--- src/rtl/bf_out_queue_if.sv ---
// Byte handshake between the BF machine (master) and the output queue (slave).
interface bf_out_queue_if;
    logic [7:0] out_data;
    logic       out_valid;
    logic       out_ready;

    modport master (output out_data, output out_valid, input out_ready);
    modport slave  (input out_data, input out_valid, output out_ready);
endinterface

--- src/rtl/bf_out_queue.sv ---
// Output byte FIFO with hex-display head view and key-driven pop.
// Optional key debouncer enabled by defining BF_OUTQ_DEBOUNCE_EN.
module bf_out_queue #(
    parameter int DEPTH           = 8,
    parameter int DEBOUNCE_CYCLES = 250000
) (
    input  logic                     clock,
    input  logic                     resetn,
    bf_out_queue_if.slave            out,
    input  logic                     step_key,
    input  logic                     flush,
    output logic [7:0]               disp_data,
    output logic                     disp_valid,
    output logic [$clog2(DEPTH):0]   count,
    output logic                     full
);
    localparam int AW = $clog2(DEPTH);
    localparam int CW = AW + 1;

    logic [7:0]    mem_q [DEPTH];
    logic [AW-1:0] wr_q, wr_d, rd_q, rd_d;
    logic [CW-1:0] count_q, count_d;
    logic          sync1_q, sync2_q;
    logic          level, level_prev_q;
    logic          pop_pulse, empty, push, pop;

    always_ff @(posedge clock or negedge resetn) begin
        if (!resetn) begin
            sync1_q <= 1'b1;
            sync2_q <= 1'b1;
        end else begin
            sync1_q <= step_key;
            sync2_q <= sync1_q;
        end
    end

`ifdef BF_OUTQ_DEBOUNCE_EN
    localparam int DW = $clog2(DEBOUNCE_CYCLES + 1);
    logic [DW-1:0] deb_cnt_q, deb_cnt_d;
    logic          deb_q, deb_d;

    // Level follows the synchronizer only after DEBOUNCE_CYCLES disagreeing samples in a row.
    always_comb begin
        deb_cnt_d = '0;
        deb_d     = deb_q;
        if (sync2_q != deb_q) begin
            if (deb_cnt_q == DW'(DEBOUNCE_CYCLES - 1)) begin
                deb_d = sync2_q;
            end else begin
                deb_cnt_d = deb_cnt_q + 1'b1;
            end
        end
    end

    always_ff @(posedge clock or negedge resetn) begin
        if (!resetn) begin
            deb_cnt_q <= '0;
            deb_q     <= 1'b1;
        end else begin
            deb_cnt_q <= deb_cnt_d;
            deb_q     <= deb_d;
        end
    end

    assign level = deb_q;
`else
    assign level = sync2_q;
`endif

    always_ff @(posedge clock or negedge resetn) begin
        if (!resetn) level_prev_q <= 1'b1;
        else         level_prev_q <= level;
    end

    assign pop_pulse = level_prev_q & ~level;

    assign empty         = (count_q == '0);
    assign full          = (count_q == CW'(DEPTH));
    assign out.out_ready = ~full;
    assign push          = out.out_valid & ~full;
    assign pop           = pop_pulse & ~empty;

    always_comb begin
        wr_d    = wr_q;
        rd_d    = rd_q;
        count_d = count_q;
        if (flush) begin
            wr_d    = '0;
            rd_d    = '0;
            count_d = '0;
        end else begin
            if (push) wr_d = wr_q + 1'b1;
            if (pop)  rd_d = rd_q + 1'b1;
            if (push && !pop)      count_d = count_q + 1'b1;
            else if (pop && !push) count_d = count_q - 1'b1;
        end
    end

    always_ff @(posedge clock or negedge resetn) begin
        if (!resetn) begin
            wr_q    <= '0;
            rd_q    <= '0;
            count_q <= '0;
        end else begin
            wr_q    <= wr_d;
            rd_q    <= rd_d;
            count_q <= count_d;
        end
    end

    always_ff @(posedge clock) begin
        if (push && !flush) mem_q[wr_q] <= out.out_data;
    end

    assign count      = count_q;
    assign disp_valid = ~empty;
    assign disp_data  = empty ? 8'h00 : mem_q[rd_q];
endmodule

--- src/flat_wrapper.sv ---
// flat-port wrapper written by rule: the top's interface ports become plain ports
module bf_out_queue_flat 
#(
    parameter int DEPTH           = 8,
    parameter int DEBOUNCE_CYCLES = 250000
)
  (clock, resetn, step_key, flush, disp_data, disp_valid, count, full, out_out_data, out_out_valid, out_out_ready);
  bf_out_queue_if out_i ();
  input  logic clock;
  input  logic resetn;
  input  logic step_key;
  input  logic flush;
  output logic [7:0] disp_data;
  output logic disp_valid;
  output logic [$clog2(DEPTH):0] count;
  output logic full;
  input wire logic [$bits(out_i.out_data)-1:0] out_out_data;
  input wire logic [$bits(out_i.out_valid)-1:0] out_out_valid;
  output wire logic [$bits(out_i.out_ready)-1:0] out_out_ready;
  assign out_i.out_data = out_out_data;
  assign out_i.out_valid = out_out_valid;
  assign out_out_ready = out_i.out_ready;
  bf_out_queue #(.DEPTH(DEPTH), .DEBOUNCE_CYCLES(DEBOUNCE_CYCLES)) u_core (.clock(clock), .resetn(resetn), .out(out_i), .step_key(step_key), .flush(flush), .disp_data(disp_data), .disp_valid(disp_valid), .count(count), .full(full));
endmodule
--- config.mk ---
export PLATFORM = asap7
export DESIGN_NAME = bf_out_queue_flat
export DESIGN_NICKNAME = d
export VERILOG_FILES = /design/src/rtl/bf_out_queue_if.sv /design/src/rtl/bf_out_queue.sv /design/src/flat_wrapper.sv
export SDC_FILE = /design/constraint.sdc
export NUM_CORES = 1
export LEC_CHECK = 0
export ABC_AREA = 1
export BUFFER_PORTS_ARGS = -buffer_cell BUFx2_ASAP7_75t_R
export CAP_MARGIN = 15
export CORE_MARGIN = 1
export CORE_UTILIZATION = 55
export CORNER = BC
export CTS_CLUSTER_SIZE = 24
export DETAILED_ROUTE_END_ITERATION = 8
export PLACE_DENSITY = 0.82
export SYNTH_ARGS = -nofsm -noshare
export SYNTH_HDL_FRONTEND = slang
export SYNTH_SLANG_ARGS = --single-unit
--- constraint.sdc ---
# times in ps, capacitances in fF
create_clock -name clock -period 235 [get_ports clock]
set_input_delay 47 -clock clock [delete_from_list [all_inputs] [get_ports clock]]
set_output_delay 47 -clock clock [all_outputs]
set_load 3 [all_outputs]
== After elaboration in Yosys (flattened, before gate mapping) ==
Memories as Yosys holds them, arrays and structs flattened.
Index checks and enable logic that the tools add are counted.

* ROM bits: 0
* Memories kept: 1
* Register bits: 13
* Latch bits: 0
* Input bits: 13
* RAM bits: 64

* Add/sub/neg operators: 4
* Divide/modulo/power cells: 0
* Muxes and demuxes: 10
* Equality and inequality tests: 1
* Multiply operators: 0
* Reduce and logical (&&, ||, !) cells: 10
* Magnitude comparators: 0
* Shift operators: 0
* Bitwise operators: 6

{| class="wikitable"
|+ Memory list
! memory !! words !! width !! read ports !! clocked after memory_dff !! write ports !! RTL line !! source
|-
| u_core.mem_q || 8 || 8 || 1 || 0 || 1 || bf_out_queue.sv:20 || <nowiki>logic [7:0] mem_q [DEPTH];</nowiki>
|}

{| class="wikitable"
|+ Operator list
! kind !! count
|-
| 2-to-1 mux 3 bit || 4
|-
| 2-to-1 mux 4 bit || 3
|-
| 2-to-1 mux 8 bit || 1
|-
| adder 3 x 1 -> 3 bit (second input constant) || 2
|-
| adder 4 x 1 -> 4 bit (second input constant) || 1
|-
| == test 4 bit (second input constant) || 1
|-
| logical NOT 4 bit || 1
|-
| nonzero test 2 bit || 2
|-
| subtractor 4 x 1 -> 4 bit (second input constant) || 1
|-
| bitwise AND 1 bit || 3
|-
| logical AND 1 bit || 3
|-
| logical NOT 1 bit || 3
|-
| inverter 1 bit || 3
|-
| nonzero test 3 bit || 1
|-
| 2-to-1 mux 1 bit || 2
|}

== Longest topological paths before layout ==
Gate-level depths: netlist of the first run.

* Depth after elaboration: 8
* Depth in mapped cells: 10
* Gate-level depth less buffers: 9

== Worst setup path before layout of the first run ==
Ideal clock, no wire load.

* Path type: register -> register
* Start: reg u_core.count_q[1] (netlist: u_core.count[1])
* End: mem u_core.mem_q[1][5]
* Slack: 10.6 ps
* Required time: 228.0 ps
* Buffers on the path: 2
* Arrival: 217.3 ps
* Cell stages (with the launch flop): 11
* Period minus slack after synthesis: 224.4 ps
* Path through: DFFASRHQNx1 NAND2x2 INVx4 AOI21x1 NAND2x2 NOR2x2 AND3x1 BUFx6f BUFx12f NOR2x1 AO21x2

* Word-level cells in the longest chain between the ends: 6

{| class="wikitable"
|+ Ends and longest elaborated chain
! item !! RTL line !! source
|-
| from (decl) || bf_out_queue.sv:22 || <nowiki>logic [CW-1:0] count_q, count_d;</nowiki>
|-
| from (signal assigned) || bf_out_queue.sv:107 || <nowiki>count_q <= count_d;</nowiki>
|-
| == test 4 bit || bf_out_queue.sv:78 || <nowiki>assign full = (count_q == CW'(DEPTH));</nowiki>
|-
| inverter 1 bit || bf_out_queue.sv:80 || <nowiki>assign push = out.out_valid & ~full;</nowiki>
|-
| bitwise AND 1 bit || bf_out_queue.sv:80 ||
|-
| logical AND 1 bit || bf_out_queue.sv:112 || <nowiki>if (push && !flush) mem_q[wr_q] <= out.out_data;</nowiki>
|-
| 2-to-1 mux 1 bit || bf_out_queue.sv:112 ||
|-
| 2-to-1 mux 1 bit (implied by the code) || bf_out_queue.sv:112 ||
|-
| to (decl) || bf_out_queue.sv:20 ||
|}

Every way passes these cells.

== Final worst setup path of the first run ==
* Start: reg u_core.rd_q[0]
* End: out disp_data[7]

* Word-level cells in the longest chain between the ends: 2

{| class="wikitable"
|+ Ends and longest elaborated chain
! item !! RTL line !! source
|-
| from (decl) || bf_out_queue.sv:21 || <nowiki>logic [AW-1:0] wr_q, wr_d, rd_q, rd_d;</nowiki>
|-
| from (signal assigned) || bf_out_queue.sv:106 || <nowiki>rd_q <= rd_d;</nowiki>
|-
| memory (8 x 8 bit) || -- ||
|-
| 2-to-1 mux 8 bit || bf_out_queue.sv:117 || <nowiki>assign disp_data = empty ? 8'h00 : mem_q[rd_q];</nowiki>
|-
| to (decl) || flat_wrapper.sv:13 || <nowiki>output logic [7:0] disp_data;</nowiki>
|}

Every way passes these cells.

==> results of run 1 <==
-- what timing repair did --
action | CTS | global route
endpoints found under the hold margin | 7 | 0
resized for setup | 14 | 4
cloned | 2 | 0
setup buffers | 7 | 2
hold buffers | 2 | 0
endpoints found under the setup margin | 9 | 41
pin swaps | 2 | 1
-- layout by cell type (no fill, tap or decap), types with 3 or more instances in the layout --
cell type / instances
DFFASRHQNx1: 13
OAI21x1: 9
NAND2x2: 3
AO21x2: 16
AND3x1: 11
OA21x2: 19
NOR2x2: 5
BUFx3: 20
AO21x1: 67
AOI21x1: 21
BUFx6f: 6
AO221x1: 16
NAND2x1: 12
DFFHQNx1: 64
NOR2x1: 71
BUFx2: 37
INVx1: 52
TIEHIx1: 13
INVx3: 3
XOR2x2: 3
-- per-stage QoR --
stage          setup WS [ps]  hold slack [ps]  setup TNS [ps]  area [sq um]
3_3_place_gp           13.62            31.74               0         57.88
5_1_grt               -31.11            4.205          -237.1         61.62
3_5_place_dp           11.57            32.47               0         57.88
2_1_floorplan          10.61            21.21               0         56.05
4_1_cts               -23.53            6.271          -168.8         61.27
6_report              -23.36            7.532          -180.3         61.62
-- cell type report --
type                            count  area share (%)
Clock buffer                       12           2.863
Clock inverter                      3          0.4023
Inverter                           55           4.046
Multi-Input combinational cell    260           42.12
Sequential cell                    77           38.29
Tap cell                           72           3.407
Tie cell                           13          0.9229
Timing Repair Buffer               56           7.951
-- cell families after synthesis --
| family | Yosys count | share of synthesized area, % |
|---|---|---|
| compound gates | 151 | 28.18 |
| xor+xnor | 3 | 0.8666 |
| buf+inv | 78 | 11.27 |
| flops | 77 | 42.49 |
| other cells | 1 | 0.07878 |
| simple gates | 105 | 17.12 |
-- routing by layer --
layer,wire [microns],global-route usage [%],vias up
M1,-,-,1470
M2,366,19.47,1957
M3,473,16.63,187
M4,85,1.819,23
M5,22,2.469,0
M6,0,0,0
M7,0,0,-
-- sequential cells by signal (all words and copies together) (netlist names) --
| signal | flops |
|---|---|
| u_core.mem_q | 64 |
| u_core.sync1_q | 1 |
| u_core.level_prev_q | 1 |
| u_core.count | 4 |
| u_core.wr_q | 3 |
| u_core.level | 1 |
| u_core.rd_q | 3 |
-- power groups by stage --
stage / Sequential (uW) / Clock [uW] / Combinational [uW]
floorplan: 785 / 0 / 582
global placement: 784 / 0 / 702
detailed placement: 787 / 0 / 710
CTS: 761 / 386 / 757
global route: 769 / 399 / 797
finish: 761 / 382 / 761
-- worst paths after layout --
kind	from	end	slack, ps	depth (start not counted)
max	u_core.rd_q[0]$_DFFE_PN0P_	disp_data[7]	-23	6
min	step_key	u_core.sync1_q$_DFF_PN1_	8	2
max reg2reg	u_core.count[1]$_DFFE_PN0P_	u_core.mem_q[4][6]$_DFFE_PP_	8	10
min reg2reg	u_core.sync1_q$_DFF_PN1_	u_core.level$_DFF_PN1_	30	1
max in group asynchronous	resetn	u_core.level$_DFF_PN1_	191	2
min in group asynchronous	resetn	u_core.count[3]$_DFFE_PN0P_	10	2
==> results.sh, run 1 <==
export IMPL_power_frac_clock_pct=20.1
export IMPL_path_cells="INVx1 > NOR2x2 > AO221x1 > OA21x2 > OA21x2 > BUFx2"
export IMPL_power_leakage_uw=0.03695
export IMPL_period_share_pct=109.9
export IMPL_vias_per_cell=6.637
export IMPL_hold_violations=0
export IMPL_powerDensity_mw_per_mm2=30910
export IMPL_timing_final_ws_setup_ps=-23.36
export IMPL_ys_seq_area_share_pct=42.49
export IMPL_ant_nets=0
export IMPL_grt_pass1_vias=3434
export IMPL_initial_core_util_pct=57.18
export IMPL_post_synth_top_count_cell="NOR2x1"
export IMPL_fp_dieH_microns=12.05
export IMPL_seqPwrFrac_pct=40.0
export IMPL_final_util_pct=63.45
export IMPL_clock_sinks=77
export IMPL_internal_power_uw=1259
export IMPL_synth_top_area_share_pct=33.61
export IMPL_ys_top_cells_by_area="DFFHQNx1 (34%), NOR2x1 (12%), AO21x1 (11%)"
export IMPL_start_kind="register"
export IMPL_cts_tree="built"
export IMPL_gp_congestion=0.5619
export IMPL_synth_cells=415
export IMPL_h_tree_depth=3
export IMPL_totalWireLength_microns=948
export IMPL_fmax_ghz=3.871
export IMPL_worstPathRequired_ps=188
export IMPL_ys_warn_count=1
export IMPL_detail_route_wl_per_cell_microns=1.730
export IMPL_gr_total_overflow=0
export IMPL_drt_first_iter_violations=141
export IMPL_fillers=473
export IMPL_antennaDiodeCount=0
export IMPL_grt_usage_pct=8.298
export IMPL_pwr_share_comb_pct=40.0
export IMPL_end_kind="primary output"
export IMPL_slowest_stage="DFFASRHQNx1"
export IMPL_hpwl_microns=701.9
export IMPL_hold_path_class="input port to register"
export IMPL_drc=0
export IMPL_arrival_ps=211
export IMPL_crit_top_cell="OA21x2"
export IMPL_fin_total_pwr_uw=1904
export IMPL_vias=3637
export IMPL_dpl_cell_count=520
export IMPL_grt_pass1_wl_microns=1575
export IMPL_critical_path_max_stage_delay_ps=47
export IMPL_coreArea_sq_um=97.10
export IMPL_clk_latency_ps=47
export IMPL_instances_no_fill=548
export IMPL_layout_nets=485
export IMPL_ios=28
export IMPL_setup_viol=8
export IMPL_multi_input_area_sq_um=25.95
export IMPL_synth_top_flop_cell="DFFHQNx1"
export IMPL_violations="negative setup slack"
export IMPL_ys_async_sr_fraction_pct=16.88
export IMPL_drv_slew=0
export IMPL_path_class="register to primary output"
export IMPL_syn_mean_instance_area_sq_um=0.1338
export IMPL_row_count=36
export IMPL_worstMarginPinSlew_ps=51.10
export IMPL_synthesis_area_sq_um=55.52
export IMPL_clockBufferDepth=2
export IMPL_status="finished, violations left"
export IMPL_yosysTopAreaCell="DFFHQNx1"
export IMPL_drive_above_1_share_pct=25.84
export IMPL_root_buffer="BUFx2"
export IMPL_critPathBufInv=2
export IMPL_finalCriticalPeriod_ps=258.4
export IMPL_clk_pin_slew_ps=28
export IMPL_netlist_top_cells_count="NOR2x1 (73), AO21x1 (67), DFFHQNx1 (64), INVx1 (53), AOI21x1 (21)"
export IMPL_cp_max_fo=8
export IMPL_maxCapViolCount=0
export IMPL_p_sw_uw=645.2
export IMPL_cts_made_buffers=9
export IMPL_firstDrtPassIters=4
export IMPL_maxSlewHeadroom_pct=84.03
export IMPL_clock_skew_ps=3.940
export IMPL_ir_drop_mv=11.35
export IMPL_die_area_sq_um=145.1
export IMPL_port_buffers=27
export IMPL_rsz0062_at_grt="true"
export IMPL_synth_cell_types=26
export IMPL_syn_to_final_growth_pct=10.98
export IMPL_synth_seq_cells=77
export IMPL_crit_family="compound AO/OA/AOI/OAI gates"
export IMPL_grt_max_degree=18
export IMPL_die_w_microns=12.05
export IMPL_regArea_sq_um=23.59
export IMPL_swShare_pct=33.88
(Power assumes the default switching activity.)
==> inputs of run 2 (changes only) <==
- SETUP_SLACK_MARGIN: unset -> 2.0
- SKIP_LAST_GASP: unset -> 1
==> results.sh, run 2 (synthesis gave the netlist of run 1 again) <==
export IMPL_hold_violations=0
export IMPL_status="finished, violations left"
export IMPL_drv_slew=0
export IMPL_cts_tree="built"
export IMPL_h_tree_depth=3
export IMPL_row_count=36
export IMPL_layout_nets=485
export IMPL_start_kind="register"
export IMPL_fp_dieH_microns=12.05
export IMPL_period_share_pct=110.6
export IMPL_finalSetupTns_ps=-187.1
export IMPL_dpl_cell_count=520
export IMPL_critPathBufInv=2
export IMPL_grt_max_degree=18
export IMPL_drc=0
export IMPL_maxCapViolCount=0
export IMPL_clk_latency_ps=47
export IMPL_worstMarginPinSlew_ps=50.41
export IMPL_cts_made_buffers=9
export IMPL_power_leakage_uw=0.03704
export IMPL_die_w_microns=12.05
export IMPL_holdWs_ps=7.547
export IMPL_seqPwrFrac_pct=40.1
export IMPL_root_buffer="BUFx2"
export IMPL_internal_power_uw=1255
export IMPL_antennaDiodeCount=0
export IMPL_initial_core_util_pct=57.18
export IMPL_clock_skew_ps=3.971
export IMPL_ir_drop_mv=11.33
export IMPL_place_ws_ps=11.57
export IMPL_regMostFlops="u_core.mem_q"
export IMPL_fin_total_pwr_uw=1899
export IMPL_drive_above_1_share_pct=25.84
export IMPL_largest_register_ffs=64
export IMPL_crit_family="compound AO/OA/AOI/OAI gates"
export IMPL_vias_per_cell=6.575
export IMPL_clock_sinks=77
export IMPL_final_common_cell="NOR2x1"
export IMPL_fillers=470
export IMPL_grt_pass1_vias=3433
export IMPL_gr_total_overflow=0
export IMPL_p_sw_uw=644.4
export IMPL_slowest_stage="DFFASRHQNx1"
export IMPL_holdPathStages=2
export IMPL_clk_pin_slew_ps=28
export IMPL_path_cells="INVx1 > NOR2x2 > AO221x1 > OA21x2 > OA21x2 > BUFx2"
export IMPL_port_buffers=27
export IMPL_end_kind="primary output"
export IMPL_rsz0062_at_grt="true"
export IMPL_critical_path_max_stage_delay_ps=47
export IMPL_cp_max_fo=8
export IMPL_fmax_ghz=3.846
export IMPL_ios=28
export IMPL_grt_usage_pct=8.298
export IMPL_pwr_share_comb_pct=39.8
export IMPL_syn_to_final_growth_pct=11.08
export IMPL_powerDensity_mw_per_mm2=30790
export IMPL_coreArea_sq_um=97.10
export IMPL_rr_worst_depth=10
export IMPL_totalWireLength_microns=946
export IMPL_clockBufferDepth=2
export IMPL_crit_top_cell="OA21x2"
export IMPL_violations="negative setup slack"
export IMPL_firstDrtPassIters=4
export IMPL_arrival_ps=213
export IMPL_vias=3603
export IMPL_ant_nets=0
export IMPL_drt_first_iter_violations=113
export IMPL_gp_congestion=0.5619
export IMPL_timing_final_ws_setup_ps=-25.01
export IMPL_hold_path_class="input port to register"
export IMPL_worstPathRequired_ps=188
export IMPL_maxSlewHeadroom_pct=84.25
export IMPL_setup_viol=8
export IMPL_detail_route_wl_per_cell_microns=1.726
export IMPL_grt_pass1_wl_microns=1575
export IMPL_path_class="register to primary output"
export IMPL_finalCriticalPeriod_ps=260.0
export IMPL_power_frac_clock_pct=20.1
export IMPL_final_cell_mix="NOR2x1 (71), AO21x1 (67), DFFHQNx1 (64), INVx1 (52), BUFx2 (37)"
export IMPL_cp_depth=6
export IMPL_die_area_sq_um=145.1
export IMPL_instances_no_fill=548
export IMPL_swShare_pct=33.94
export IMPL_hpwl_microns=701.9
## run 2: path summary, 6_finish.rpt
kind                                              from                           end  slack [ps]
max in group asynchronous                       resetn        u_core.level$_DFF_PN1_         192
setup / recovery            u_core.rd_q[0]$_DFFE_PN0P_                  disp_data[4]         -25
setup reg to reg           u_core.count[1]$_DFFE_PN0P_  u_core.mem_q[6][7]$_DFFE_PP_           9
hold / removal                                step_key      u_core.sync1_q$_DFF_PN1_           8
hold reg to reg               u_core.sync1_q$_DFF_PN1_        u_core.level$_DFF_PN1_          30
min in group asynchronous                       resetn   u_core.count[3]$_DFFE_PN0P_          10
## run 2: cell type report
type / count / area, sq um / area share (%)
multi-input combinational: 260 / 25.95 / 42.08
sequential: 77 / 23.59 / 38.25
clock buffer: 12 / 1.764 / 2.861
tie: 13 / 0.5686 / 0.9220
clock inverter: 3 / 0.2479 / 0.4019
tap: 72 / 2.100 / 3.404
timing repair buffer: 56 / 4.957 / 8.038
inverter: 55 / 2.493 / 4.043
## run 2: metal layers
layer	vias up	routed length [microns]	GRT usage, %
M4	23	82	1.819
M1	1470	-	-
M5	0	22	2.469
M7	-	0	0
M3	162	473	16.63
M2	1948	366	19.47
M6	0	0	0
## run 2: metrics by stage
stage | cell area (sq um) | util [%]
after floorplan | 56.05 | -
after global placement | 57.88 | 59.61
after detailed placement | 57.88 | 59.61
after CTS | 61.19 | 63.02
after global routing | 61.67 | 63.51
final | 61.67 | 63.51
## run 2: timing repair
item                                   in CTS  in global routing
endpoints found under the hold margin       7                  0
setup buffers                               7                  2
hold buffers                                2                  0
gates resized for setup                    12                  9
pin swaps                                   2                  1
cloned                                      2                  0
setup endpoints to repair                   9                 63
## run 2: worst register-to-register path: stages (launching register included)
cell and delay, ps:
DFFASRHQNx1 53, NAND2x2 15, BUFx3 20, INVx4 7, AOI21x1 21, NAND2x2 16
NOR2x2 14, AND3x1 20, BUFx3 25, NOR2x1 16, AO21x2 19
## run 2: power by group through the flow
| stage | sequential, uW | combinational, uW | clock (uW) |
|---|---|---|---|
| 2_1_floorplan | 785 | 582 | 0 |
| 3_3_place_gp | 784 | 702 | 0 |
| 3_5_place_dp | 787 | 710 | 0 |
| 4_1_cts | 761 | 749 | 386 |
| 5_1_grt | 769 | 791 | 399 |
| 6_report | 761 | 756 | 383 |
==> inputs of run 3 (changes only) <==
- CORE_UTILIZATION: 55 -> 30
- PLACE_DENSITY: 0.82 -> 0.54
==> results.sh, run 3 (synthesis gave the netlist of run 1 again) <==
export IMPL_r2r_slack_ps=19
export IMPL_final_cell_mix="NOR2x1 (73), AO21x1 (67), DFFHQNx1 (64), INVx1 (51), BUFx3 (23)"
export IMPL_vias=3556
export IMPL_die_w_microns=15.60
export IMPL_finalSetupTns_ps=-206.0
export IMPL_wl_m2_microns=430
export IMPL_gp_congestion=0.5434
export IMPL_hpwl_microns=740.6
export IMPL_post_dp_cell_area_sq_um=58.76
export IMPL_die_area_sq_um=243.5
export IMPL_design_area_sq_um=62.43
export IMPL_ir_drop_mv=8.186
export IMPL_firstDrtPassIters=3
export IMPL_initial_core_util_pct=30.34
export IMPL_row_count=50
export IMPL_clk_latency_ps=48
export IMPL_cts_made_buffers=9
export IMPL_clockBufferDepth=2
export IMPL_ant_nets=0
export IMPL_powerDensity_mw_per_mm2=31140
export IMPL_fp_dieH_microns=15.60
export IMPL_final_util_pct=34.12
export IMPL_timing_final_ws_setup_ps=-27.86
export IMPL_cts_tree="built"
export IMPL_vias_per_cell=6.206
export IMPL_h_tree_depth=3
export IMPL_detail_route_wl_per_cell_microns=1.805
export IMPL_maxSlewHeadroom_pct=82.62
export IMPL_clk_pin_slew_ps=17
export IMPL_grt_usage_pct=5.421
export IMPL_drc=0
export IMPL_fmax_ghz=3.804
export IMPL_hold_violations=0
export IMPL_worstMarginPinSlew_ps=55.61
export IMPL_end_kind="primary output"
export IMPL_reg2reg_from="u_core.count[2]$_DFFE_PN0P_"
export IMPL_regMostFlops="u_core.mem_q"
export IMPL_drive_above_1_share_pct=25.16
export IMPL_crit_family="compound AO/OA/AOI/OAI gates"
export IMPL_layout_nets=483
export IMPL_gr_total_overflow=0
export IMPL_setup_viol=8
export IMPL_finalCriticalPeriod_ps=262.9
export IMPL_grt_pass1_wl_microns=1659
export IMPL_min_from="step_key"
export IMPL_status="finished, violations left"
export IMPL_worstPathRequired_ps=188
export IMPL_slowest_stage="DFFASRHQNx1"
export IMPL_syn_to_final_growth_pct=12.45
export IMPL_path_cells="INVx2 > BUFx4f > AO21x1 > AOI21x1 > OA21x2 > OA21x2 > BUFx2"
export IMPL_power_leakage_uw=0.03719
export IMPL_grt_pass1_vias=3308
export IMPL_maxCapViolCount=0
export IMPL_crit_top_cell="OA21x2"
export IMPL_dr_wl_m3_microns=505
export IMPL_ios=28
export IMPL_place_ws_ps=12.92
export IMPL_drt_first_iter_violations=123
export IMPL_root_buffer="BUFx4"
export IMPL_arrival_ps=216
export IMPL_drv_slew=0
export IMPL_clock_sinks=77
export IMPL_totalWireLength_microns=1034
export IMPL_largest_register_ffs=64
export IMPL_start_kind="register"
export IMPL_antennaDiodeCount=0
export IMPL_rsz0062_at_grt="true"
export IMPL_final_common_cell="NOR2x1"
export IMPL_path_class="register to primary output"
export IMPL_fin_total_pwr_uw=1944
export IMPL_hold_path_class="input port to register"
export IMPL_crit_path_start="u_core.rd_q[1]$_DFFE_PN0P_"
export IMPL_clock_skew_ps=2.954
export IMPL_wl_m4_microns=79
export IMPL_cp_max_fo=7
export IMPL_grt_max_degree=19
export IMPL_critPathBufInv=3
export IMPL_period_share_pct=111.9
export IMPL_port_buffers=27
export IMPL_coreArea_sq_um=183.0
export IMPL_critical_path_max_stage_delay_ps=57
export IMPL_violations="negative setup slack"
==> run 3: cell count changes in the layout (fill, tap and decap cells not counted), moves of 3 or more <==
| cell | before | now |
|---|---|---|
| BUFx3 | 17 | 23 |
| BUFx4 | 0 | 9 |
| BUFx4f | 6 | 2 |
| BUFx6f | 5 | 10 |
| BUFx2 | 37 | 21 |
| NOR2x2 | 5 | 2 |
==> run 3: power by group <==
group / internal, uW / switching (uW)
logic: 413 / 375
clock network: 218 / 175
registers: 672 / 90.9
==> run 3: what timing repair did <==
item                                    4_1_cts  5_1_grt
hold buffers                                  1        1
endpoints found under the setup margin        9       10
cloned                                        1        0
resized for setup                            19        3
endpoints found under the hold margin         1        1
pin swaps                                     2        7
setup buffers                                 4        4
==> run 3: metrics by stage <==
| stage | instances | hold slack (ps) |
|---|---|---|
| global placement | 548 | 31.60 |
| CTS | 568 | 0.3908 |
| global route | 573 | 5.607 |
| finish | 573 | 8.746 |
| floorplan | 427 | 21.21 |
| detailed placement | 548 | 32.31 |
==> run 3: final cells by class <==
class,instances,area (sq um)
clock buffers,13,1.939
clock inverters,1,0.1021
fillers,888,120.5
inverters,55,2.508
multi-input cells,259,25.69
flip-flops and latches,77,23.59
well taps,100,2.916
tie cells,13,0.5686
repair buffers,55,5.118
==> run 3: final timing paths <==
kind / end / cells after the start
setup / recovery: disp_data[1] / 7
max in group asynchronous: u_core.level$_DFF_PN1_ / 2
hold / removal: u_core.sync1_q$_DFF_PN1_ / 2
hold reg to reg: u_core.level$_DFF_PN1_ / 1
min in group asynchronous: u_core.count[2]$_DFFE_PN0P_ / 2
setup reg to reg: u_core.count[3]$_DFFE_PN0P_ / 9
==> run 3: layer usage <==
| layer | global-route usage [%] | up-vias | share of wire (%) |
|---|---|---|---|
| M7 | 0 | - | 0 |
| M6 | 0 | 0 | 0 |
| M5 | 1.423 | 0 | 1.8 |
| M4 | 2.496 | 18 | 7.6 |
| M3 | 10.53 | 129 | 49 |
| M2 | 12.07 | 1945 | 42 |
| M1 | - | 1464 | - |
